**config.mk**
```make
export PLATFORM = asap7
export DESIGN_NAME = serial_packet_ctrl
export DESIGN_NICKNAME = d
export VERILOG_FILES = /design/src/rtl/serial_packet_ctrl.sv
export SDC_FILE = /design/constraint.sdc
export NUM_CORES = 1
export LEC_CHECK = 0
export BUFFER_PORTS_ARGS = -buffer_cell BUFx2_ASAP7_75t_R
export CELL_PAD_IN_SITES_DETAIL_PLACEMENT = 0
export CELL_PAD_IN_SITES_GLOBAL_PLACEMENT = 2
export CORE_ASPECT_RATIO = 1.5
export CORE_MARGIN = 2.5
export CORE_UTILIZATION = 42
export CORNER = TC
export CTS_CLUSTER_SIZE = 16
export DETAILED_ROUTE_END_ITERATION = 10
export PLACE_DENSITY_LB_ADDON = 0.15
export SLEW_MARGIN = 20
export SYNTH_ARGS = -nofsm -noshare
export SYNTH_HDL_FRONTEND = slang
export SYNTH_SLANG_ARGS = --single-unit
```
**constraint.sdc**
```tcl
# times in ps, capacitances in fF
create_clock -name clock -period 765 [get_ports clock]
set_input_delay 0 -clock clock [delete_from_list [all_inputs] [get_ports clock]]
set_output_delay 0 -clock clock [all_outputs]
set_load 5 [all_outputs]
```
**src/rtl/serial_packet_ctrl.sv**
```systemverilog
// Receive-side sequencer for the push-button serial link: start bit, 2-bit port, length field, data bits.
// Latency: registered outputs update SYNC_STAGES+1 clock edges after clk_pb is first sampled high.
// Backpressure: none; the sender paces every bit by hand, one strobe per clk_pb rise.
module serial_packet_ctrl #(
    parameter int LEN_BITS    = 4,
    parameter int SYNC_STAGES = 2
) (
    input  logic                clock,
    input  logic                reset,
    input  logic                ser_in,
    input  logic                clk_pb,
    output logic [3:0]          port_sel,
    output logic                ser_out,
    output logic                ser_out_valid,
    output logic                done,
    output logic                busy,
    output logic [LEN_BITS-1:0] data_remaining
);

    typedef enum logic [2:0] {
        S_IDLE,
        S_ADDR,
        S_LEN,
        S_DATA,
        S_DONE
    } state_t;

    // Wide enough to count up to LEN_BITS-1 even when LEN_BITS is small.
    localparam int CW = $clog2(LEN_BITS + 1);

    logic [SYNC_STAGES-1:0] pb_sync_q;
    logic [SYNC_STAGES-1:0] ser_sync_q;
    logic                   edge_pb_q;
    logic                   strobe;
    logic                   sbit;

    state_t                 state_q, state_d;
    logic [CW-1:0]          cnt_q, cnt_d;
    logic [1:0]             addr_q, addr_d;
    logic [LEN_BITS-1:0]    len_q, len_d;
    logic [LEN_BITS-1:0]    len_shift;
    logic [LEN_BITS-1:0]    rem_q, rem_d;
    logic [3:0]             port_sel_q, port_sel_d;
    logic                   ser_out_q, ser_out_d;
    logic                   valid_q, valid_d;
    logic                   done_q, done_d;
    logic                   busy_q, busy_d;

    // Bring the button clock and data line into the clock domain; edge_pb_q remembers the previous synced level.
    always_ff @(posedge clock or negedge reset) begin
        if (!reset) begin
            pb_sync_q  <= '0;
            ser_sync_q <= '0;
            edge_pb_q  <= 1'b0;
        end else begin
            pb_sync_q  <= {pb_sync_q[SYNC_STAGES-2:0], clk_pb};
            ser_sync_q <= {ser_sync_q[SYNC_STAGES-2:0], ser_in};
            edge_pb_q  <= pb_sync_q[SYNC_STAGES-1];
        end
    end

    // One-cycle strobe per clk_pb rise, however long the button is held; the bit is sampled alongside it.
    assign strobe    = pb_sync_q[SYNC_STAGES-1] & ~edge_pb_q;
    assign sbit      = ser_sync_q[SYNC_STAGES-1];
    assign len_shift = (len_q << 1) | LEN_BITS'(sbit);

    // State and output registers; every output leaves the block from a flop.
    always_ff @(posedge clock or negedge reset) begin
        if (!reset) begin
            state_q    <= S_IDLE;
            cnt_q      <= '0;
            addr_q     <= '0;
            len_q      <= '0;
            rem_q      <= '0;
            port_sel_q <= '0;
            ser_out_q  <= 1'b0;
            valid_q    <= 1'b0;
            done_q     <= 1'b0;
            busy_q     <= 1'b0;
        end else begin
            state_q    <= state_d;
            cnt_q      <= cnt_d;
            addr_q     <= addr_d;
            len_q      <= len_d;
            rem_q      <= rem_d;
            port_sel_q <= port_sel_d;
            ser_out_q  <= ser_out_d;
            valid_q    <= valid_d;
            done_q     <= done_d;
            busy_q     <= busy_d;
        end
    end

    // Packet parser: every field advances only on a strobe, except the single-cycle DONE state.
    always_comb begin
        state_d    = state_q;
        cnt_d      = cnt_q;
        addr_d     = addr_q;
        len_d      = len_q;
        rem_d      = rem_q;
        port_sel_d = port_sel_q;
        ser_out_d  = ser_out_q;
        valid_d    = 1'b0;

        case (state_q)
            S_IDLE: begin
                // A 0 on the idling-high line is the start bit.
                if (strobe && !sbit) begin
                    state_d = S_ADDR;
                    cnt_d   = '0;
                end
            end
            S_ADDR: begin
                if (strobe) begin
                    addr_d = {addr_q[0], sbit};
                    if (cnt_q == CW'(1)) begin
                        state_d = S_LEN;
                        cnt_d   = '0;
                    end else begin
                        cnt_d = cnt_q + CW'(1);
                    end
                end
            end
            S_LEN: begin
                if (strobe) begin
                    len_d = len_shift;
                    if (cnt_q == CW'(LEN_BITS - 1)) begin
                        // Port is committed together with the length so the display sees both at once.
                        rem_d      = len_shift;
                        port_sel_d = 4'b0001 << addr_q;
                        state_d    = (len_shift == '0) ? S_DONE : S_DATA;
                        cnt_d      = '0;
                    end else begin
                        cnt_d = cnt_q + CW'(1);
                    end
                end
            end
            S_DATA: begin
                if (strobe) begin
                    ser_out_d = sbit;
                    valid_d   = 1'b1;
                    if (rem_q != '0) begin
                        rem_d = rem_q - LEN_BITS'(1);
                    end
                    if (rem_q <= LEN_BITS'(1)) begin
                        state_d = S_DONE;
                    end
                end
            end
            S_DONE: begin
                // Any strobe landing here is dropped; the protocol never sends one.
                state_d    = S_IDLE;
                port_sel_d = '0;
            end
            default: begin
                state_d    = S_IDLE;
                port_sel_d = '0;
            end
        endcase

        done_d = (state_d == S_DONE);
        busy_d = (state_d != S_IDLE);
    end

    assign port_sel       = port_sel_q;
    assign ser_out        = ser_out_q;
    assign ser_out_valid  = valid_q;
    assign done           = done_q;
    assign busy           = busy_q;
    assign data_remaining = rem_q;

endmodule

```
==> run metrics, run 1 <==
setup slack, reg-to-reg 474 ps; Crit path required time 798 ps; RSZ-0062 raised after global routing false; Final TNS setup 0 ps; post-DR wirelength/cell 1.629 µm; total number of vias 1,434; Buf/Inv on CP 0; crit-path max cell delay 99 ps; FF-to-FF Start cnt_q[0]; largest net degree at the start of global routing 28; CTS tree done; CP arrival 323 ps; worst skew pair latency 52 ps; Worst Clk Skew 4.955 ps; starting density of the core 44.39%; Netlist cell types 31; first-pass GRT wire length 657 µm; Final #Nets 196; DR pass1 iterations 2; CTS buffer count 3; r2r endpoint data_remaining[1]; pre-CTS WS 476.2 ps; Avg Inst Size Synth 0.1453 µm²; crit start category flop; Final Setup Violations 0; CTS resizes 0; clk sinks 27; Die ar. 143.8 µm²; final hold violation count 0; Worst-Margin Slew 118.9 ps; Core ar. 45.49 µm²; FP Rows 30; LEAKAGE 15.72 nW; Pwr per Cell Area 7017 nW/µm²; clock buffer depth 2; Detail Placement HPWL 322.4 µm; I/O pin count 16; drt total wl 409 µm; Hold Crit Class in2async; Die X 10.66 µm; #FFs+latches synth 27; port bufs 15; min setup slack post-route 474.4 ps; Worst VDD drop 2561 µV; M3 routed WL 232 µm; initial DRC count 33; max_cap viols 0; nature of the critical path endpoint flop; Die Y 13.49 µm; number of global-route vias before repair 1,378; status finished, final reports clean; fill count 237; clock-pin slew on the worst setup and hold paths 44 ps; Setup Buffers After CTS 0; Final ANT Viol Nets 0; Highest Signal Layer M5; Final Power 0.0001747 W; fmax 3.441 GHz; Seq/Total Area, Yosys 50.69%; CP max stage cell DFFASRHQNx1; fin crit share 37.99%; Setup CP Type reg2reg; routed wl M4 31 µm; warnings from Yosys 1; Crit Path Max Fanout 8; Tmin final 290.6 ps; Gate Count Post-Synth 139; R2R cell count 5; GR Util All Layers 3.545%; Via density 5.713; Area Growth Syn to Fin 23.32%; WL M2 136 µm; Rel. slew slack 62.86%; Mapped Area 20.19 µm²; Clock Tree Root BUFx2; GR Overflow Total 0; ratio of cells with drive above 1 in the final layout 30.37%; antenna fix cells 0; drc violations 0; family with the most delay on the worst path flip-flops; Critical Path Most Common Cell AO21x1; cell breakdown of the critical path OR2x2 -> OR5x1 -> AO21x1 -> AO21x1 -> AOI22x1; H-tree Lvls 1; gpl congestion 0.5136; Slew Limit Fails 0
==> cells in the final DEF, fill, tap and decap left out, drive strengths merged, types with 5 or more instances in the layout <==
master     instances
BUF               30
AOI21              5
OR3                7
OA21               6
AND4               6
NAND2              8
TIEHI             27
AO21              11
AND2               8
INV               24
AO32               5
DFFASRHQN         27
AND3               8
==> flip-flops by register name, summed over array words and instances (netlist names) <==
name / count
addr_q: 2
busy: 1
port_sel: 4
ser_sync_q: 2
len_q: 3
pb_sync_q: 2
ser_out_valid: 1
edge_pb_q: 1
data_remaining: 4
cnt_q: 3
state_q: 2
done: 1
ser_out: 1
==> cell usage after synthesis <==
library cell / count / area [µm²]
DFFASRHQNx1: 27 / 10.24
INVx1: 23 / 1.006
AO21x1: 11 / 0.9623
AND3x1: 8 / 0.6998
NAND2x1: 8 / 0.6998
AND2x2: 7 / 0.6124
OA21x2: 6 / 0.6124
OR3x1: 6 / 0.5249
AO32x1: 5 / 0.5832
AOI21x1: 5 / 0.5832
AND4x2: 4 / 0.4666
OA211x2: 4 / 0.4666
BUFx2: 3 / 0.2187
AND4x1: 2 / 0.2041
AND5x1: 2 / 0.2333
NOR2x1: 2 / 0.1750
OR2x2: 2 / 0.1750
AND2x4: 1 / 0.1458
AO222x2: 1 / 0.1750
AO22x1: 1 / 0.1312
AOI22x1: 1 / 0.1458
BUFx6f: 1 / 0.1458
INVx2: 1 / 0.05832
NAND3x1: 1 / 0.1604
NOR2x2: 1 / 0.1458
OAI21x1: 1 / 0.1166
OAI22x1: 1 / 0.1458
OR3x2: 1 / 0.1021
OR4x1: 1 / 0.1021
OR5x1: 1 / 0.1166
TIEHIx1: 1 / 0.04374
==> power breakdown <==
| group | total [W] | leakage, nW | switching [W] | internal, W |
|---|---|---|---|---|
| logic | 0.0000822 | 10.9 | 0.0000444 | 0.0000378 |
| registers | 0.0000750 | 4.50 | 0.0000179 | 0.0000571 |
| clock network | 0.0000175 | 0.273 | 0.0000122 | 0.00000536 |
==> per-stage QoR <==
stage | util [%] | hold WS, ps | cells | area (µm²)
floorplan | - | -21.16 | 165 | 21.33
global placement | 52.34 | 5.465 | 236 | 23.81
detailed placement | 52.34 | 5.698 | 236 | 23.81
CTS | 54.74 | 6.476 | 251 | 24.90
global route | 54.74 | 4.632 | 251 | 24.90
finish | 54.74 | 3.273 | 251 | 24.90
==> cell type report <==
type	count	area (µm²)	area share, %
timing repair buffer	26	1.895	7.611
inverter	24	1.064	4.274
clock buffer	4	0.2916	1.171
tap	60	1.750	7.026
multi-input combinational	83	8.486	34.07
sequential	27	10.24	41.10
tie	27	1.181	4.742
==> worst max-delay path by stage <==
stage	startpoint	to	slack, ps	cells after the start
global route	done	data_remaining[1]	465	5
floorplan	state_q[0]	data_remaining[1]	505	5
finish	cnt_q[0]	data_remaining[1]	474	5
global placement	done	data_remaining[1]	482	5
CTS	done	data_remaining[1]	475	5
detailed placement	done	data_remaining[1]	476	5
==> timing repair <==
action	CTS	global route
endpoints found under the hold margin	29	0
endpoints found under the setup margin	0	0
hold buffers	11	0
==> worst register-to-register path, delay by kind of cell (launching register included) <==
kind	cells	stage delay [ps]
flops	1	99
simple gates	2	93
compound gates	3	79
==> metal layers <==
metal | track usage [%] | up-vias
M7 | 0 | -
M6 | 0 | 0
M5 | 1.118 | 0
M4 | 1.271 | 12
M3 | 8.039 | 62
M2 | 6.581 | 801
M1 | - | 559
==> kinds of logic (layout without fill, tap and decap cells) <==
kind of cell | after synthesis | after routing | synth area share (%)
flip-flops | 27 | 27 | 50.69
AND/OR/NAND/NOR | 47 | 47 | 22.60
AO/OA/AOI/OAI | 36 | 36 | 19.42
other | 1 | 27 | 0.2166
buffers and inverters | 28 | 54 | 7.076
Power figures use the tool's default switching activity.
==> run 2, diff against run 1 <==
- CORE_UTILIZATION: 42 -> 36
- clock period: 765 -> 250 ps (I/O delays scaled with it)
==> run metrics, run 2 (same netlist as run 1, synthesis figures left out) <==
CP endpoint busy (was data_remaining[1]); Die Y 14.17 µm (was 13.49 µm); Comb pwr share 53.4% (was 47.0%); post-DR wirelength/cell 1.580 µm (was 1.629 µm); status finished, final reports clean (unchanged); GR Overflow Total 0 (unchanged); most frequent cells in the layout BUFx2 (29), DFFASRHQNx1 (27), TIEHIx1 (27) (was BUFx2 (30), DFFASRHQNx1 (27), TIEHIx1 (27)); Sw Pwr 0.0002420 W (was 0.00007444 W); final hold violation count 0 (unchanged); Area Growth Syn to Fin 35.60% (was 23.32%); setup slack, reg-to-reg 4 ps (was 474 ps); H-tree Lvls 1 (unchanged); Die X 11.12 µm (was 10.66 µm); Rel. slew slack 63.94% (was 62.86%); crit start category flop (unchanged); Setup crit start cnt_q[1] (was cnt_q[0]); Final TNS setup 0 ps (unchanged); RSZ-0062 raised after global routing true (was false); Final ANT Viol Nets 0 (unchanged); CP arrival 299 ps (was 323 ps); Seq pwr share 35.1% (was 42.9%); P_int 0.0003542 W (was 0.0001003 W); I/O pin count 16 (unchanged); antenna fix cells 0 (unchanged); drt total wl 436 µm (was 409 µm); Setup CP Type reg2reg (unchanged); clock buffer depth 2 (unchanged); Crit Path Max Fanout 3 (was 8); routed wl M4 24 µm (was 31 µm); max_cap viols 0 (unchanged); Worst-Margin Slew 115.4 ps (was 118.9 ps); FP Rows 33 (was 30); Via density 5.598 (was 5.713); first-pass GRT wire length 707 µm (was 657 µm); Final Power 0.0005962 W (was 0.0001747 W); ratio of cells with drive above 1 in the final layout 39.05% (was 30.37%); Worst Clk Skew 5.176 ps (was 4.955 ps); Detail Placement HPWL 348.8 µm (was 322.4 µm); commonest non-fill, non-tap cell in the layout BUFx2 (unchanged); gpl congestion 0.5187 (was 0.5136); starting density of the core 37.47% (was 44.39%); Pwr per Cell Area 21,770 nW/µm² (was 7017 nW/µm²); Clock Tree Root BUFx2 (unchanged); total number of vias 1,545 (was 1,434); LEAKAGE 19.24 nW (was 15.72 nW); largest net degree at the start of global routing 28 (unchanged); drc violations 0 (unchanged); DR pass1 iterations 3 (was 2); Core ar. 53.89 µm² (was 45.49 µm²); CTS buffer count 3 (unchanged); port bufs 15 (unchanged); WL M2 152 µm (was 136 µm); clk sinks 27 (unchanged); fmax 4.058 GHz (was 3.441 GHz); GR Util All Layers 3.464% (was 3.545%); Tmin final 246.4 ps (was 290.6 ps); R2R cell count 6 (was 5); worst skew pair latency 52 ps (about the same); M3 routed WL 246 µm (was 232 µm); CTS tree done (unchanged); FF-to-FF Start cnt_q[1] (was cnt_q[0]); Slew Limit Fails 0 (unchanged); r2r endpoint busy (was data_remaining[1]); number of global-route vias before repair 1,473 (was 1,378); fin crit share 98.57% (was 37.99%); initial DRC count 26 (was 33); Worst VDD drop 3818 µV (was 2561 µV); clock-pin slew on the worst setup and hold paths 45 ps (was 44 ps); Crit path required time 302 ps (was 798 ps); nature of the critical path endpoint flop (unchanged); switching part of the total 40.58% (was 42.60%); Hold Crit Class in2async (unchanged); Final #Nets 215 (was 196); Clock power frac 11.5% (was 10.0%); Final Setup Violations 0 (unchanged); Die ar. 157.5 µm² (was 143.8 µm²)
run 2: cell types whose count changed in the layout (fill, tap and decap cells not counted), moves of 2 or more:
cell	delta
BUFx3	+18
AND5x1	-2
AND5x2	+2
INVx1	-2
INVx2	+2
run 2: worst min-delay path by stage:
stage	endpoint	start	slack, ps
final	len_q[2]	reset	5
after global routing	pb_sync_q[0]	clk_pb	3
after CTS	pb_sync_q[0]	clk_pb	6
after detailed placement	pb_sync_q[0]	clk_pb	6
after global placement	pb_sync_q[0]	clk_pb	6
after floorplan	addr_q[0]	reset	-21
run 2: timing repair:
item,in CTS,in global routing
setup buffers,0,1
hold buffers,11,0
endpoints found under the setup margin,0,5
resized for setup,0,5
hold endpoints to repair,29,0
run 2: area by class of cell:
type | instances | area (µm²)
Fill cell | 306 | 26.51
Sequential cell | 27 | 10.24
Multi-Input combinational cell | 83 | 8.908
Timing Repair Buffer | 45 | 3.616
Tap cell | 66 | 1.925
Tie cell | 27 | 1.181
Inverter | 24 | 1.094
Clock buffer | 4 | 0.4228
run 2: per-stage QoR:
stage               util (%)  hold slack, ps  cell area [µm²]  setup WS (ps)  cells
detailed placement     47.48           5.612            25.59          9.500    260
global route           50.81           3.276            27.38         -1.618    276
floorplan                  -          -21.16            21.36         -2.813    165
global placement       47.48           5.572            25.59          9.411    260
finish                 50.81           5.051            27.38          3.583    276
CTS                    49.76           5.756            26.81          3.373    275
run 2: power by group through the flow:
stage	Clock, W	Sequential, W	Combinational (W)
after CTS	0.0000700	0.000209	0.000315
final	0.0000683	0.000209	0.000319
after global routing	0.0000749	0.000214	0.000333
after floorplan	0	0.000217	0.000223
after global placement	0	0.000214	0.000309
after detailed placement	0	0.000214	0.000311
run 2: layer usage:
| metal | track usage, % | part of all wire (%) | vias to the layer above |
|---|---|---|---|
| M7 | 0 | 0 | - |
| M6 | 0 | 0 | 0 |
| M1 | - | - | 597 |
| M5 | 1.044 | 3.0 | 0 |
| M4 | 0.8958 | 5.5 | 14 |
| M2 | 6.804 | 35 | 873 |
| M3 | 7.840 | 56 | 61 |
run 2: critical path: stages, from the launching register on:
cell and delay, ps:
DFFASRHQNx1 73, BUFx3 28, NOR2x2 10, AND4x2 43
NAND2x1 13, AO222x2 44, OR3x2 34
==> run 3, diff against run 2 <==
- CORE_MARGIN: 2.5 -> 1.5
==> run metrics, run 3 (same netlist as run 1, synthesis figures left out) <==
first-pass GRT wire length 712 µm (was 707 µm); max_cap viols 0 (unchanged); drc violations 0 (unchanged); gpl congestion 0.5400 (was 0.5187); CTS buffer count 3 (unchanged); switching part of the total 40.72% (was 40.58%); I/O pin count 16 (unchanged); drt total wl 436 µm (unchanged); crit start category flop (unchanged); DR pass1 iterations 2 (was 3); Crit path required time 299 ps (was 302 ps); Worst-Margin Slew 119.0 ps (was 115.4 ps); worst skew pair latency 52 ps (about the same); P_int 0.0003469 W (was 0.0003542 W); fin util 50.04% (was 50.81%); number of global-route vias before repair 1,505 (was 1,473); total number of vias 1,580 (was 1,545); Area Growth Syn to Fin 34.73% (was 35.60%); most frequent cells in the layout BUFx2 (30), DFFASRHQNx1 (27), TIEHIx1 (27) (was BUFx2 (29), DFFASRHQNx1 (27), TIEHIx1 (27)); Crit Path Max Fanout 7 (was 3); Rel. slew slack 62.80% (was 63.94%); Worst Clk Skew 6.515 ps (was 5.176 ps); CP arrival 296 ps (was 299 ps); r2r endpoint busy (unchanged); R2R cell count 6 (unchanged); Detail Placement HPWL 343.5 µm (was 348.8 µm); Setup CP Type reg2reg (unchanged); Final ANT Viol Nets 0 (unchanged); Setup Buffers After CTS 0 (unchanged); Final Power 0.0005853 W (was 0.0005962 W); fmax 4.055 GHz (was 4.058 GHz); Final Setup Violations 0 (unchanged); CP max stage cell DFFASRHQNx1 (unchanged); commonest non-fill, non-tap cell in the layout BUFx2 (unchanged); largest net degree at the start of global routing 28 (unchanged); cell breakdown of the critical path BUFx6f -> NOR2x2 -> AND4x2 -> NAND2x1 -> AO222x2 -> OR3x2 (was BUFx3 -> NOR2x2 -> AND4x2 -> NAND2x1 -> AO222x2 -> OR3x2); clk sinks 27 (unchanged); Tmin final 246.6 ps (was 246.4 ps); Seq pwr share 35.9% (was 35.1%); fill count 308 (was 306); setup slack, reg-to-reg 3 ps (was 4 ps); area of the multi-input gates 8.500 µm² (was 8.908 µm²); antenna fix cells 0 (unchanged); GR Util All Layers 5.042% (was 3.464%); clock buffer depth 2 (unchanged); worst hold slack 6.114 ps (was 5.051 ps); GR Overflow Total 0 (unchanged); CTS tree done (unchanged); post-DR wirelength/cell 1.563 µm (was 1.580 µm); Core ar. 54.37 µm² (was 53.89 µm²); Die X 9.115 µm (was 11.12 µm); FP Rows 33 (unchanged); Seq. cell area 10.24 µm² (unchanged); placed inst area 26.05 µm² (was 25.59 µm²); Comb pwr share 55.1% (was 53.4%); Die ar. 111.0 µm² (was 157.5 µm²); RSZ-0062 raised after global routing false (was true); initial DRC count 43 (was 26); starting density of the core 37.14% (was 37.47%); clock-pin slew on the worst setup and hold paths 45 ps (about the same); LEAKAGE 19.60 nW (was 19.24 nW); Die Y 12.17 µm (was 14.17 µm); Sw Pwr 0.0002384 W (was 0.0002420 W); Clock power frac 9.0% (was 11.5%); final hold violation count 0 (unchanged); Via density 5.663 (was 5.598); Worst VDD drop 3744 µV (was 3818 µV); Hold Crit Class in2async (unchanged); Slew Limit Fails 0 (unchanged); port bufs 15 (unchanged); FF-to-FF Start cnt_q[0] (was cnt_q[1]); Clock Tree Root BUFx2 (unchanged); fin crit share 98.66% (was 98.57%); crit-path max cell delay 72 ps (was 73 ps); status finished, final reports clean (unchanged); nature of the critical path endpoint flop (unchanged); H-tree Lvls 1 (unchanged); Pwr per Cell Area 21,510 nW/µm² (was 21,770 nW/µm²); Final #Nets 218 (was 215); ratio of cells with drive above 1 in the final layout 38.50% (was 39.05%); post-route cell area 27.21 µm² (was 27.38 µm²)
## run 3: through the flow
step / instances / setup TNS [ps] / setup slack (ps)
floorplan: 165 / -2.813 / -2.813
global placement: 264 / 0 / 10.14
detailed placement: 264 / 0 / 9.707
CTS: 279 / 0 / 1.931
global route: 279 / 0 / 0.05126
finish: 279 / 0 / 3.361
## run 3: final cells by class
| type | count | share of cell area (%) |
|---|---|---|
| Clock buffer | 4 | 1.072 |
| Tap cell | 66 | 7.074 |
| Sequential cell | 27 | 37.62 |
| Multi-Input combinational cell | 83 | 31.24 |
| Inverter | 24 | 3.966 |
| Tie cell | 27 | 4.341 |
| Timing Repair Buffer | 48 | 14.68 |
## run 3: worst max path at each step
stage                         from                end  slack, ps
after global placement    cnt_q[0]               busy         10
final                     cnt_q[0]               busy          3
after CTS                 cnt_q[1]        port_sel[3]          2
after global routing      cnt_q[1]               busy       0.05
after detailed placement  cnt_q[1]        port_sel[3]         10
after floorplan           cnt_q[0]  data_remaining[1]         -3
## run 3: repair_timing
action,CTS,global route
hold buffers,11,0
resized for setup,0,1
hold endpoints to repair,29,0
endpoints found under the setup margin,0,3
## run 3: metal layers
metal	up-vias	GRT usage [%]	wire, µm
M1	603	-	-
M2	902	9.547	149
M3	64	11.84	252
M4	11	1.298	23
M5	0	1.412	10
M6	0	0	0
M7	-	0	0
## run 3: power by group through the flow
stage | sequential, W | clock, W | combinational (W)
2_1_floorplan | 0.000217 | 0 | 0.000223
6_report | 0.000210 | 0.0000529 | 0.000322
5_1_grt | 0.000213 | 0.0000590 | 0.000336
3_5_place_dp | 0.000215 | 0 | 0.000318
3_3_place_gp | 0.000214 | 0 | 0.000318
4_1_cts | 0.000210 | 0.0000553 | 0.000323
## run 3: worst max-delay path, delay by kind of cell (launching register included)
kind	cells	cell delay (ps)
AND/OR/NAND/NOR	4	98
flip-flops	1	72
AO/OA/AOI/OAI	1	44
buffers and inverters	1	27
